### config.mk
export PLATFORM = ihp-sg13g2
export DESIGN_NAME = instr_fetch
export DESIGN_NICKNAME = d
export VERILOG_FILES = /design/src/rtl/instr_fetch.sv
export SDC_FILE = /design/constraint.sdc
export NUM_CORES = 1
export LEC_CHECK = 0
export ABC_CLOCK_PERIOD_IN_PS = 3840
export BUFFER_PORTS_ARGS = -buffer_cell sg13g2_buf_4
export CAP_MARGIN = 20
export CORE_UTILIZATION = 55
export DETAILED_ROUTE_END_ITERATION = 7
export PLACE_DENSITY = 0.88
export SLEW_MARGIN = 0
export SYNTH_ARGS = -nofsm -noshare
export SYNTH_HDL_FRONTEND = slang
export SYNTH_SLANG_ARGS = --single-unit
export TNS_END_PERCENT = 20
### constraint.sdc
create_clock -name clk -period 3.84 [get_ports clk]
set_input_delay 0.192 -clock clk [delete_from_list [all_inputs] [get_ports clk]]
set_output_delay 0.192 -clock clk [all_outputs]
set_load 0.005 [all_outputs]
### src/rtl/instr_fetch.sv
// Instruction fetch unit: PC register, single-outstanding imem read handshake, and IR/opcode capture.
// Optional ack-wait timeout is enabled by defining FETCH_TIMEOUT_EN.
module instr_fetch #(
    parameter int                ADDR_W      = 32,
    parameter logic [ADDR_W-1:0] RESET_PC    = 32'h0000_0000,
    parameter int                TIMEOUT_CYC = 15
) (
    input  logic              clk,
    input  logic              rst_n,
    input  logic              fetch_start,
    input  logic              pc_write,
    input  logic [ADDR_W-1:0] pc_target,
    output logic              imem_req,
    output logic [ADDR_W-1:0] imem_addr,
    input  logic              imem_ack,
    input  logic [31:0]       imem_rdata,
    output logic [31:0]       ir,
    output logic [5:0]        opcode,
    output logic [ADDR_W-1:0] pc,
    output logic              fetch_done,
    output logic              busy,
    output logic              fetch_err
);

    typedef enum logic [1:0] {
        IDLE = 2'd0,
        REQ  = 2'd1,
        DONE = 2'd2
    } state_t;

    localparam logic [ADDR_W-1:0] PC_STEP = {{(ADDR_W-3){1'b0}}, 3'b100};

    state_t            state_r;
    state_t            state_s;
    logic [ADDR_W-1:0] pc_r;
    logic [ADDR_W-1:0] pc_s;
    logic [ADDR_W-1:0] addr_r;
    logic [31:0]       ir_r;
    logic [31:0]       ir_s;
    logic              redirect_r;
    logic              redirect_s;
    logic              req_r;
    logic              done_r;
    logic              capture_s;
    logic              load_s;
    logic              timeout_s;
    logic              tmo_hit_s;

`ifdef FETCH_TIMEOUT_EN
    localparam int               CNT_W    = $clog2(TIMEOUT_CYC + 1);
    localparam logic [CNT_W-1:0] CNT_LAST = CNT_W'(TIMEOUT_CYC - 1);
    localparam logic [CNT_W-1:0] CNT_ONE  = {{(CNT_W-1){1'b0}}, 1'b1};

    logic [CNT_W-1:0] cnt_r;
    logic             err_r;

    // The last permitted wait cycle ends the fetch with an error instead of waiting further.
    assign tmo_hit_s = (cnt_r == CNT_LAST);
    assign fetch_err = err_r;

    // Ack-wait counter: restarts on each new request, counts REQ cycles without ack.
    always_ff @(posedge clk or negedge rst_n) begin
        if (!rst_n) begin
            cnt_r <= '0;
        end else if (capture_s) begin
            cnt_r <= '0;
        end else if ((state_r == REQ) && !imem_ack) begin
            cnt_r <= cnt_r + CNT_ONE;
        end else begin
            cnt_r <= cnt_r;
        end
    end

    // Sticky timeout flag, cleared only by reset.
    always_ff @(posedge clk or negedge rst_n) begin
        if (!rst_n) begin
            err_r <= 1'b0;
        end else if (timeout_s) begin
            err_r <= 1'b1;
        end else begin
            err_r <= err_r;
        end
    end
`else
    logic tmo_unused_s;

    assign tmo_hit_s    = 1'b0;
    assign tmo_unused_s = (TIMEOUT_CYC > 32'sd0);
    assign fetch_err    = 1'b0;
`endif

    // Next-state logic for the IDLE -> REQ -> DONE fetch sequence.
    always_comb begin
        state_s   = state_r;
        capture_s = 1'b0;
        load_s    = 1'b0;
        timeout_s = 1'b0;
        case (state_r)
            IDLE: begin
                if (fetch_start) begin
                    state_s   = REQ;
                    capture_s = 1'b1;
                end else begin
                    state_s = IDLE;
                end
            end
            REQ: begin
                if (imem_ack) begin
                    state_s = DONE;
                    load_s  = 1'b1;
                end else if (tmo_hit_s) begin
                    state_s   = DONE;
                    timeout_s = 1'b1;
                end else begin
                    state_s = REQ;
                end
            end
            DONE: begin
                state_s = IDLE;
            end
            default: begin
                state_s = IDLE;
            end
        endcase
    end

    // PC, IR and redirect bookkeeping; a redirect during the fetch suppresses the +4 step.
    always_comb begin
        pc_s       = pc_r;
        ir_s       = ir_r;
        redirect_s = 1'b0;
        if (pc_write) begin
            pc_s = pc_target;
        end else if (load_s && !redirect_r) begin
            pc_s = addr_r + PC_STEP;
        end else begin
            pc_s = pc_r;
        end
        if (load_s) begin
            ir_s = imem_rdata;
        end else if (timeout_s) begin
            ir_s = 32'h0000_0000;
        end else begin
            ir_s = ir_r;
        end
        if ((state_r == REQ) && (state_s == REQ)) begin
            redirect_s = redirect_r | pc_write;
        end else begin
            redirect_s = 1'b0;
        end
    end

    // State and datapath registers; handshake outputs are registered from the next state.
    always_ff @(posedge clk or negedge rst_n) begin
        if (!rst_n) begin
            state_r    <= IDLE;
            pc_r       <= RESET_PC;
            addr_r     <= RESET_PC;
            ir_r       <= 32'h0000_0000;
            redirect_r <= 1'b0;
            req_r      <= 1'b0;
            done_r     <= 1'b0;
        end else begin
            state_r    <= state_s;
            pc_r       <= pc_s;
            addr_r     <= capture_s ? pc_r : addr_r;
            ir_r       <= ir_s;
            redirect_r <= redirect_s;
            req_r      <= (state_s == REQ);
            done_r     <= (state_s == DONE);
        end
    end

    assign imem_req   = req_r;
    assign busy       = req_r;
    assign imem_addr  = addr_r;
    assign ir         = ir_r;
    assign opcode     = ir_r[31:26];
    assign pc         = pc_r;
    assign fetch_done = done_r;

endmodule

# After elaboration in Yosys (flattened, before gate mapping)

Cells that the tools add are included.

Register bits: 101

Reduce and logical (&&, ||, !) cells: 5
Equal/unequal tests: 3
$add $sub $neg: 1
Multiplexer cells: 11
Bitwise gates (word level): 1

Operators with widths:

| kind                  | number |
|---|---|
| $mux 32               | 3 |
| $add 32x3->32 const B | 1 |
| $mux 1                | 6 |
| $eq 2x1->1 const B    | 2 |
| $pmux 2 s2            | 1 |
| $eq 2x2->1 const B    | 1 |
| $logic_and 1x1->1     | 2 |
| $logic_not 2->1       | 1 |
| $mux 2                | 1 |
| $reduce_bool 2->1     | 1 |
| $logic_not 1->1       | 1 |
| $or 1x1->1            | 1 |

# Logic depth before layout (Yosys ltp)

Gate-level depths: netlist of the first run.

Word-level depth: 5
Mapped depth: 7
Depth with buffers taken out: 5

# Least setup slack after synthesis of the first run

Ideal clock, no wire load.

Path kind: register to register
From: register addr_r[2], in the netlist imem_addr[2]
To: register pc_r[20], in the netlist pc[20]
Setup time: 0.131 ns
Data required time: 3.709 ns
Data arrival time: 1.184 ns
Period minus slack after synthesis: 1.315 ns
Buffers on the path: 1
Setup slack: 2.525 ns
Cell stages (with the launch flop): 7
Path through: dfrbpq_1 nand4_1 nor4_2 buf_8 nand3_1 xor2_1 o21ai_1

Word-level cells in the longest chain between the ends: 3

Ends and longest elaborated chain:

| item                   | RTL line | RTL |
|---|---|---|
| from (decl)            | 37       | `logic [ADDR_W-1:0] addr_r;` |
| from (signal assigned) | 166      | `addr_r <= capture_s ? pc_r : addr_r;` |
| $add 32x3->32          | 135      | `pc_s = addr_r + PC_STEP;` |
| $mux 32                | 134      | `end else if (load_s && !redirect_r) begin` |
| $mux 32                | 132      | `if (pc_write) begin` |
| to (signal assigned)   | 165      | `pc_r <= pc_s;` |
| to (decl)              | 35       | `logic [ADDR_W-1:0] pc_r;` |

Every way passes these cells. The select of a mux whose other input is x is not followed.
A chain may end at the register's enable or synchronous reset.

# Worst setup path after layout of the first run

From: register addr_r[2], in the netlist imem_addr[2]
To: register pc_r[25], in the netlist pc[25]

The elaborated chain is that of the path after synthesis.

==> results.ini, run 1 <==
[status]
violations = fanout limit
status = complete, but fails checks

[hold_path]
hp-start = pc_target[3]
hp-class = in2reg
holdPathStages = 3
hold_end = pc[3]$_DFFE_PN0P_

[setup_path]
slowest_delay_ps = 370
critical_path_class = reg2reg
worstReg2RegStart = imem_addr[2]$_DFFE_PN0P_
r2r_slack_ps = 2120
crit_required_ps = 4030
rr_worst_depth = 6
r2r-end = pc[25]$_DFFE_PN0P_
worstSetupEndpointType = flip-flop
critPathMaxFanout = 8
crit_path_cell_trace = nand4_1, nor4_2, buf_1, nand3b_1, xor2_1, o21ai_1
cp_slowest_cell = nor4_2
crit_path_start_kind = flip-flop
arrival_ps = 1910

[floorplanning]
die_height_um = 157.5
core_um2 = 14750
core.rowCount = 32
io_pins = 175
nWellTaps = 0
initial_core_util_pct = 55.95
die_w_um = 157.5
dieArea_um2 = 24800

[synth]
netlist-cell-type-count = 28
ys_warn_count = 1
syn_inst = 393
avgSynthCellArea_um2 = 21.00
ys_seq_area_share_pct = 58.78
syn_nets = 462
synth-seq-cells = 99
syn_area_um2 = 8252

[layout]
final_nets = 665
fillCellCount = 563
fin_util_pct = 76.61
syn_to_final_growth_pct = 36.92
drive_above_1_share_pct = 31.63
fin_area_um2 = 11300
antenna_cells = 0

[timing]
fmax_ghz = 0.5817
hold_viol = 0
setup_viol = 0
rsz0062_at_grt = no
clock-skew-final_ps = 4.250
finalCritPeriodShare_pct = 44.77
fin_crit_ps = 1719
drv_slew = 0
drv_fanout = 1
fin_setup_tns_ps = 0
tightest_slew_ps = 397.1
max_slew_margin_pct = 84.16
whs_ps = 22.50

[drt]
routed-via-count = 3698
drt-wirelength-per-cell_um = 31.17
drt_iter0_drc = 259
finalWirelength_mm = 18.92
drtAntennaViolNets = 0
wl_metal2_mm = 9.141
drc = 0
metal4_length_um = 796
dr_wl_metal3_mm = 8.969
firstDrtPassIters = 4
viasPerCell = 6.092

[cts]
clock-sinks = 99
htreeDepth = 4
ctsResizeCount = 0
clk_latency_ps = 330
numCtsBuffers = 17
clockBufferDepth = 2
cts_tree = done
path_clk_slew_ps = 40
ctsRootBufferMaster = buf_4

[placement]
hpwlAfterDp_mm = 15.42
port_buffers = 173
place_congestion = 0.6118
placed_area_um2 = 10820

[pwr]
power_mw = 3.286
ir_drop_mv = 3.073
p_per_area_nw_per_um2 = 290.8
cellLeakagePower_nw = 323.5

[global_route]
antenna_found_initial = 0
grt_pass1_wl_mm = 28.73
grt_max_degree = 17
grtUsageTotal_pct = 10.37
grt_overflow = 0
first_global_vias = 3929

[run]
max-cap-violations = 0

power by group:
group          switching (mW)  total [mW]  internal (mW)
Clock                   0.256       0.581          0.324
Sequential              0.194        1.95           1.75
Combinational           0.254       0.760          0.506
critical path: cells and delay by family, from the launching register on:
kind	cells	cell delay, ps
compound gates	1	110
xor+xnor	1	120
buf+inv	1	240
flops	1	270
simple gates	3	840
what timing repair did:
action	CTS	global route
hold buffers	1	0
setup buffers	0	0
endpoints found under the hold margin	1	0
cell usage after synthesis:
| cell type | instances | area [um^2] |
|---|---|---|
| tielo | 1 | 7.258 |
| nor2b_1 | 13 | 117.9 |
| and2_1 | 2 | 18.14 |
| buf_1 | 29 | 210.5 |
| a21o_1 | 6 | 76.20 |
| and4_1 | 2 | 29.03 |
| xnor2_1 | 8 | 116.1 |
| nor2_1 | 11 | 79.83 |
| nand3b_1 | 2 | 25.40 |
| mux2_2 | 1 | 19.96 |
| nand4_1 | 10 | 108.9 |
| nand2b_1 | 2 | 18.14 |
| a21oi_1 | 12 | 108.9 |
| and3_1 | 2 | 25.40 |
| buf_8 | 1 | 23.59 |
| mux2_1 | 66 | 1198 |
| a22oi_1 | 19 | 206.1 |
| inv_1 | 9 | 48.99 |
| xor2_1 | 16 | 232.2 |
| dfrbpq_1 | 99 | 4850 |
| nand3_1 | 13 | 117.9 |
| nor4_2 | 1 | 21.77 |
| nor4_1 | 3 | 32.66 |
| nand2_1 | 19 | 137.9 |
| or2_1 | 1 | 9.072 |
| or3_1 | 1 | 12.70 |
| o21ai_1 | 38 | 344.7 |
| nor3_1 | 6 | 54.43 |
cells by family (layout without fill, tap and decap cells):
kind of cell	after synthesis	after routing	share of synthesized area (%)
flip-flops	99	99	58.78
AND/OR/NAND/NOR	88	88	9.807
AO/OA/AOI/OAI	75	75	8.919
multiplexers	67	67	14.76
buffers and inverters	39	253	3.430
XOR/XNOR	24	24	4.222
other	1	1	0.08796
worst max path at each step:
| stage | cells after the start | from | end |
|---|---|---|---|
| final | 6 | imem_addr[2]$_DFFE_PN0P_ | pc[25]$_DFFE_PN0P_ |
| after CTS | 6 | imem_addr[2]$_DFFE_PN0P_ | pc[25]$_DFFE_PN0P_ |
| after global routing | 6 | imem_addr[2]$_DFFE_PN0P_ | pc[24]$_DFFE_PN0P_ |
| after floorplan | 6 | imem_addr[2]$_DFFE_PN0P_ | pc[20]$_DFFE_PN0P_ |
| after detailed placement | 6 | imem_addr[2]$_DFFE_PN0P_ | pc[24]$_DFFE_PN0P_ |
| after global placement | 6 | imem_addr[2]$_DFFE_PN0P_ | pc[24]$_DFFE_PN0P_ |
cell type report:
cell class / count / area [um^2] / share of cell area [%]
clock buffers: 17 / 391.9 / 3.469
flip-flops and latches: 99 / 4850 / 42.93
multi-input cells: 254 / 3112 / 27.54
inverters: 9 / 48.99 / 0.4336
tie cells: 1 / 7.258 / 0.06424
clock inverters: 13 / 70.76 / 0.6263
repair buffers: 214 / 2818 / 24.94
through the flow:
| step | setup slack (ps) | cells |
|---|---|---|
| finish | 2121 | 607 |
| global route | 1970 | 607 |
| CTS | 2148 | 607 |
| detailed placement | 2166 | 576 |
| global placement | 2229 | 576 |
| floorplan | 2525 | 393 |
placed cells by master, fill, tap and decap left out:
master	Yosys	routed
or3_1	1	1
a22oi_1	19	19
buf_4	0	174
nor2b_1	13	13
nor4_1	3	3
mux2_2	1	1
nand3b_1	2	2
dlygate4sd3_1	0	1
or2_1	1	1
inv_1	9	22
dfrbpq_1	99	99
nor3_1	6	6
xnor2_1	8	8
nor4_2	1	1
and4_1	2	2
o21ai_1	38	38
nand3_1	13	13
buf_1	29	40
a21oi_1	12	12
and2_1	2	2
nor2_1	11	11
mux2_1	66	66
and3_1	2	2
nand4_1	10	10
a21o_1	6	6
nand2_1	19	19
nand2b_1	2	2
buf_8	1	16
tielo	1	1
xor2_1	16	16
flip-flops by register name, indices dropped and copies added, names as in the netlist:
name and cells:
ir 32, pc 32, fetch_done 1, redirect_r 1, state_r 1, imem_addr 32
metal layers:
metal / GRT usage (%) / part of all wire (%)
Metal5: 0 / 0.085
Metal4: 0.3323 / 4.2
Metal3: 16.96 / 47
Metal2: 25.09 / 48
Power figures use the tool's default switching activity.
==> run 2, diff against run 1 <==
ABC_AREA = 1   (was not set)
ABC_CLOCK_PERIOD_IN_PS = 1690   (was 3840)
CORE_UTILIZATION = 50   (was 55)
PLACE_DENSITY = 0.82   (was 0.88)
clock period = 1.69 ns   (was 3.84 ns; I/O delays follow)
==> results.ini, run 2 <==
[floorplanning]
die_height_um = 160.6  ; +2.0%
core_um2 = 15150  ; +2.8%
dieArea_um2 = 25800  ; +4.0%
nWellTaps = 0  ; unchanged
io_pins = 175  ; unchanged
die_w_um = 160.6  ; +2.0%
initial_core_util_pct = 52.06  ; -3.9 points
core.rowCount = 32  ; unchanged

[pwr]
power_mw = 8.825  ; +170%
cellLeakagePower_nw = 308.5  ; -4.6%
p_per_area_nw_per_um2 = 708.3  ; +140%
ir_drop_mv = 22.28  ; +630%

[synth]
synth-seq-cells = 99  ; unchanged
syn_area_um2 = 7889  ; -4.4%
synthTopCellsByArea = dfrbpq_1 61%, mux2_1 9.0%, nand2_1 5.6%, nand3_1 3.8%, nor2_1 3.3%
yosys-top-cells-count = 99 x dfrbpq_1, 61 x nand2_1, 39 x mux2_1
netlist-cell-type-count = 20  ; -29%
ys_warn_count = 1  ; unchanged
syn_inst = 418  ; +6.4%
syn_nets = 487  ; +5.4%
synth_top_area_share_pct = 61.48  ; +2.7 points
post-synth-top-count-cell = dfrbpq_1
yosysTopAreaCell = dfrbpq_1
ys_seq_area_share_pct = 61.48  ; +2.7 points
ys.flop_type = dfrbpq_1
avgSynthCellArea_um2 = 18.87  ; -10%

[setup_path]
crit_required_ps = 1910  ; -2120 ps
r2r_slack_ps = -490  ; -2610 ps
rr_worst_depth = 15  ; +9
cp_common_cell = nor3_2
crit_path_cell_trace = nand3_1, nor3_2, nand4_1, buf_2, nor3_2, nand4_1, nor3_2, nand4_1, nor3_2, nand4_1, nor3_2, nand3_1, nand2b_1, nand3_1, nand2_1
r2r-end = pc[31]$_DFFE_PN0P_
worstReg2RegStart = imem_addr[2]$_DFFE_PN0P_
cp_slowest_cell = nor3_2
arrival_ps = 2400  ; +490 ps
slowest_delay_ps = 200  ; -170 ps
critical_path_class = reg2reg
crit_path_start_kind = flip-flop
endpoint = pc[31]$_DFFE_PN0P_
worstSetupEndpointType = flip-flop
crit_start = imem_addr[2]$_DFFE_PN0P_
critPathMaxFanout = 6  ; -2

[cts]
numCtsBuffers = 17  ; unchanged
clk_latency_ps = 340  ; about the same
path_clk_slew_ps = 40  ; about the same
clockBufferDepth = 2  ; unchanged
clock-sinks = 99  ; unchanged
cts_tree = done
htreeDepth = 4  ; unchanged
ctsRootBufferMaster = buf_4

[timing]
setup_viol = 14  ; +14
hold_viol = 0  ; unchanged
rsz0062_at_grt = yes
fin_setup_tns_ps = -3970  ; -3970 ps
fmax_ghz = 0.4591  ; -21%
drv_slew = 0  ; unchanged
clock-skew-final_ps = 5.099  ; +0.8492 ps
finalCritPeriodShare_pct = 128.9  ; +84 points
finalWorstSetupSlack_ps = -488.3  ; -2609 ps
drv_fanout = 1  ; unchanged
tightest_slew_ps = 291.3  ; -105.8 ps
fin_crit_ps = 2178  ; +459.0 ps
max_slew_margin_pct = 88.38  ; +4.2 points

[drt]
firstDrtPassIters = 5  ; +1
drtAntennaViolNets = 0  ; unchanged
finalWirelength_mm = 22.35  ; +18%
routed-via-count = 4445  ; +20%
drc = 0  ; unchanged
viasPerCell = 5.943  ; -2.5%
drt-wirelength-per-cell_um = 29.88  ; -4.2%
drt_iter0_drc = 361  ; +39%

[run]
max-cap-violations = 0  ; unchanged

[layout]
fillCellCount = 480  ; -15%
fin_area_um2 = 12460  ; +10%
final_nets = 806  ; +21%
fin_util_pct = 82.22  ; +5.6 points
syn_to_final_growth_pct = 57.93
drive_above_1_share_pct = 28.48  ; -3.2 points
antenna_cells = 0  ; unchanged
layout_common_cells = 174 x buf_4, 96 x dfrbpq_1, 77 x buf_1
layout_commonest_cell = buf_4

[status]
status = complete, but fails checks
violations = fanout limit, setup timing

[placement]
placed_area_um2 = 10690  ; -1.2%
place_congestion = 0.5227  ; -15%
hpwlAfterDp_mm = 15.09  ; -2.2%
post-place-ws_ps = -354.9  ; -2521 ps
port_buffers = 173  ; unchanged

[global_route]
antenna_found_initial = 0  ; unchanged
grt_pass1_wl_mm = 33.05  ; +15%
grt_max_degree = 17  ; unchanged
first_global_vias = 4279  ; +8.9%
grt_overflow = 0  ; unchanged
grtUsageTotal_pct = 11.45  ; +1.1 points

[hold_path]
hp-class = in2reg

-- run 2: cell count changes after synthesis, moves of 20 or more --
cell | before | now
nand3_1 | 13 | 33
nor2_1 | 11 | 36
inv_1 | 9 | 35
nand2_1 | 19 | 61
o21ai_1 | 38 | 18
mux2_1 | 66 | 39
-- run 2: layer usage --
| layer | part of all wire (%) | vias up | wire (um) | GRT usage, % |
|---|---|---|---|---|
| Metal5 | 0.098 | - | 22 | 0 |
| Metal4 | 6.0 | 2 | 1339 | 0.4556 |
| Metal3 | 36 | 195 | 7942 | 14.09 |
| Metal2 | 58 | 2125 | 13040 | 33.73 |
| Metal1 | - | 2123 | - | - |
-- run 2: worst min path at each step --
stage | slack (ps) | depth (start not counted) | startpoint | to
after global routing | 50 | 4 | pc_write | pc[2]$_DFFE_PN0P_
after global placement | 280 | 3 | pc_target[2] | pc[2]$_DFFE_PN0P_
after floorplan | 180 | 0 | rst_n | fetch_done$_DFF_PN0_
final | 60 | 4 | pc_write | pc[4]$_DFFE_PN0P_
after detailed placement | 280 | 2 | imem_rdata[25] | ir[25]$_DFFE_PN0P_
after CTS | 40 | 4 | pc_write | pc[4]$_DFFE_PN0P_
-- run 2: area by class of cell --
class                           count  area, um^2  share of cell area [%]
Inverter                           35       194.1                   1.558
Multi-Input combinational cell    256        2664                   21.38
Tie cell                            1       7.258                 0.05825
Sequential cell                    99        4855                   38.97
Timing Repair Buffer              327        4277                   34.32
Clock inverter                     13       70.76                  0.5679
Clock buffer                       17       391.9                   3.145
-- run 2: logic make-up (layout without fill, tap and decap cells) --
family | count (synthesis) | in the layout | synth area share, %
AO/OA/AOI/OAI | 60 | 60 | 7.445
buffers and inverters | 62 | 392 | 4.922
flip-flops | 99 | 99 | 61.48
multiplexers | 39 | 39 | 8.970
other | 1 | 1 | 0.09200
AND/OR/NAND/NOR | 150 | 150 | 15.80
XOR/XNOR | 7 | 7 | 1.288
-- run 2: through the flow --
step	std cells	hold slack (ps)
final	748	59.32
after global routing	748	49.86
after CTS	742	38.05
after detailed placement	630	279.9
after global placement	630	276.7
after floorplan	418	181.5
-- run 2: repair_timing --
item	in CTS	in global routing
setup buffers	12	6
pin swaps	2	5
gates cloned	0	0
resized for setup	4	7
endpoints found under the setup margin	10	15
hold buffers	70	0
endpoints found under the hold margin	67	0
-- run 2: power by group --
group,switching (mW),internal [mW]
logic,1.05,1.58
registers,0.482,4.36
clock network,0.611,0.738
-- run 2: critical path: cells and delay by family (launching register included) --
family,cells,cell delay [ps]
simple gates,14,1760
buf+inv,1,120
flops,1,190
==> run 3, diff against run 2 <==
ABC_AREA = not set   (was 1)
CORE_UTILIZATION = 51   (was 50)
==> results.ini, run 3 (synthesized netlist as in run 1, its figures left out) <==
[layout]
layout_commonest_cell = buf_4
final_nets = 741  ; -8.1%
antenna_cells = 0  ; unchanged
layout_common_cells = 175 x buf_4, 99 x dfrbpq_1, 67 x dlygate4sd3_1
drive_above_1_share_pct = 28.84  ; +0.37 points
syn_to_final_growth_pct = 51.21

[floorplanning]
die_height_um = 162.2  ; +0.99%
initial_core_util_pct = 52.20  ; +0.14 points
core_um2 = 15810  ; +4.3%
dieArea_um2 = 26310  ; +2.0%
core.rowCount = 33  ; +3.1%
io_pins = 175  ; unchanged
nWellTaps = 0  ; unchanged
die_w_um = 162.2  ; +0.99%

[timing]
drv_fanout = 1  ; unchanged
rsz0062_at_grt = no
tightest_slew_ps = 440.8  ; +149.5 ps
fin_crit_ps = 1557  ; -621.6 ps
drv_slew = 0  ; unchanged
clock-skew-final_ps = 4.797  ; -0.3027 ps
setup_viol = 0  ; -14
hold_viol = 0  ; unchanged
max_slew_margin_pct = 82.42  ; -6.0 points
finalWorstSetupSlack_ps = 133.3  ; +621.6 ps
finalCritPeriodShare_pct = 92.11  ; -37 points
fin_setup_tns_ps = 0  ; +3970 ps
fmax_ghz = 0.6424  ; +40%
whs_ps = 52.41  ; -6.911 ps

[hold_path]
hp-start = pc_write
hold_end = pc[19]$_DFFE_PN0P_
hp-class = in2reg
holdPathStages = 4  ; unchanged

[global_route]
grt_overflow = 0  ; unchanged
grt_max_degree = 17  ; unchanged
first_global_vias = 4290  ; +0.26%
grt_pass1_wl_mm = 31.86  ; -3.6%
antenna_found_initial = 0  ; unchanged
grtUsageTotal_pct = 10.87  ; -0.58 points

[pwr]
p_comb_share_pct = 24.4  ; -5.4 points
p_int_mw = 5.957  ; -11%
p_sw_share_pct = 21.88  ; -2.4 points
p_seq_share_pct = 58.2  ; +3.3 points
cellLeakagePower_nw = 344.9  ; +12%
ir_drop_mv = 8.083  ; -64%
p_per_area_nw_per_um2 = 611.1  ; -14%
power_frac_clock_pct = 17.4  ; +2.1 points
power_mw = 7.625  ; -14%
p_switching_mw = 1.668  ; -22%

[drt]
routed-via-count = 4083  ; -8.1%
drt_iter0_drc = 242  ; -33%
drt-wirelength-per-cell_um = 31.11  ; +4.1%
finalWirelength_mm = 21.25  ; -4.9%
drtAntennaViolNets = 0  ; unchanged
drc = 0  ; unchanged
viasPerCell = 5.978  ; +0.60%
firstDrtPassIters = 6  ; +1

[run]
max-cap-violations = 0  ; unchanged

[setup_path]
crit_required_ps = 1890  ; -20 ps
worstSetupEndpointType = flip-flop
crit_family = simple AND/OR/NAND/NOR gates
slowest_delay_ps = 430  ; +230 ps
cp.buffers_inverters = 1  ; unchanged
rr_worst_depth = 6  ; -9
crit_path_start_kind = flip-flop
crit_path_cell_trace = nand4_1, nor4_2, buf_8, nand3b_1, xor2_1, o21ai_1
r2r_slack_ps = 130  ; +620 ps
critPathMaxFanout = 8  ; +2
critical_path_class = reg2reg
cp_slowest_cell = nor4_2
r2r-end = pc[25]$_DFFE_PN0P_
worstReg2RegStart = imem_addr[2]$_DFFE_PN0P_
arrival_ps = 1750  ; -650 ps

[placement]
port_buffers = 173  ; unchanged
place_congestion = 0.5971  ; +14%
post-place-ws_ps = 149.0  ; +503.9 ps
hpwlAfterDp_mm = 15.49  ; +2.6%

[cts]
clockBufferDepth = 2  ; unchanged
htreeDepth = 4  ; unchanged
clock-sinks = 99  ; unchanged
cts_tree = done
clk_latency_ps = 340  ; about the same
numCtsBuffers = 17  ; unchanged
ctsRootBufferMaster = buf_4
ctsResizeCount = 0  ; -4
path_clk_slew_ps = 40  ; about the same

[status]
status = complete, but fails checks
violations = fanout limit

==> run 3: final cells by class <==
cell class,instances,area (um^2)
flip-flops and latches,99,4850
clock inverters,13,70.76
multi-input cells,254,3112
repair buffers,290,3997
fillers,550,3329
clock buffers,17,391.9
inverters,9,48.99
tie cells,1,7.258
==> run 3: timing repair <==
action,4_1_cts,5_1_grt
setup buffers,0,0
hold endpoints to repair,68,0
hold buffers,67,0
==> run 3: tightest hold or removal path, cell delays in order <==
cell and delay, ps:
buf_4 70, inv_1 80, o21ai_1 60, o21ai_1 50
==> run 3: worst max-delay path by stage <==
stage / endpoint / cells after the start / start / slack [ps]
floorplan: pc[20]$_DFFE_PN0P_ / 6 / imem_addr[2]$_DFFE_PN0P_ / 380
global placement: pc[20]$_DFFE_PN0P_ / 6 / imem_addr[2]$_DFFE_PN0P_ / 240
global route: pc[25]$_DFFE_PN0P_ / 6 / imem_addr[2]$_DFFE_PN0P_ / 6
CTS: pc[25]$_DFFE_PN0P_ / 6 / imem_addr[2]$_DFFE_PN0P_ / 130
detailed placement: pc[25]$_DFFE_PN0P_ / 6 / imem_addr[2]$_DFFE_PN0P_ / 150
finish: pc[25]$_DFFE_PN0P_ / 6 / imem_addr[2]$_DFFE_PN0P_ / 130
==> run 3: power groups by stage <==
stage               Sequential (mW)  Clock, mW  Combinational [mW]
floorplan                      4.32          0               0.663
global placement               4.41          0                1.71
detailed placement             4.45          0                1.75
CTS                            4.42       1.35                1.85
global route                   4.50       1.43                2.00
finish                         4.44       1.33                1.86
==> run 3: metal layers <==
metal   routed length, um  track usage [%]
Metal3               9294            16.39
Metal5                  0                0
Metal4                854           0.5521
Metal2              11100            27.92
==> run 3: metrics by stage <==
step	cells	cell area (um^2)	util, %
after global placement	586	10920	69.09
after detailed placement	586	10920	69.09
after CTS	683	12480	78.94
final	683	12480	78.94
after floorplan	393	8252	-
after global routing	683	12480	78.94
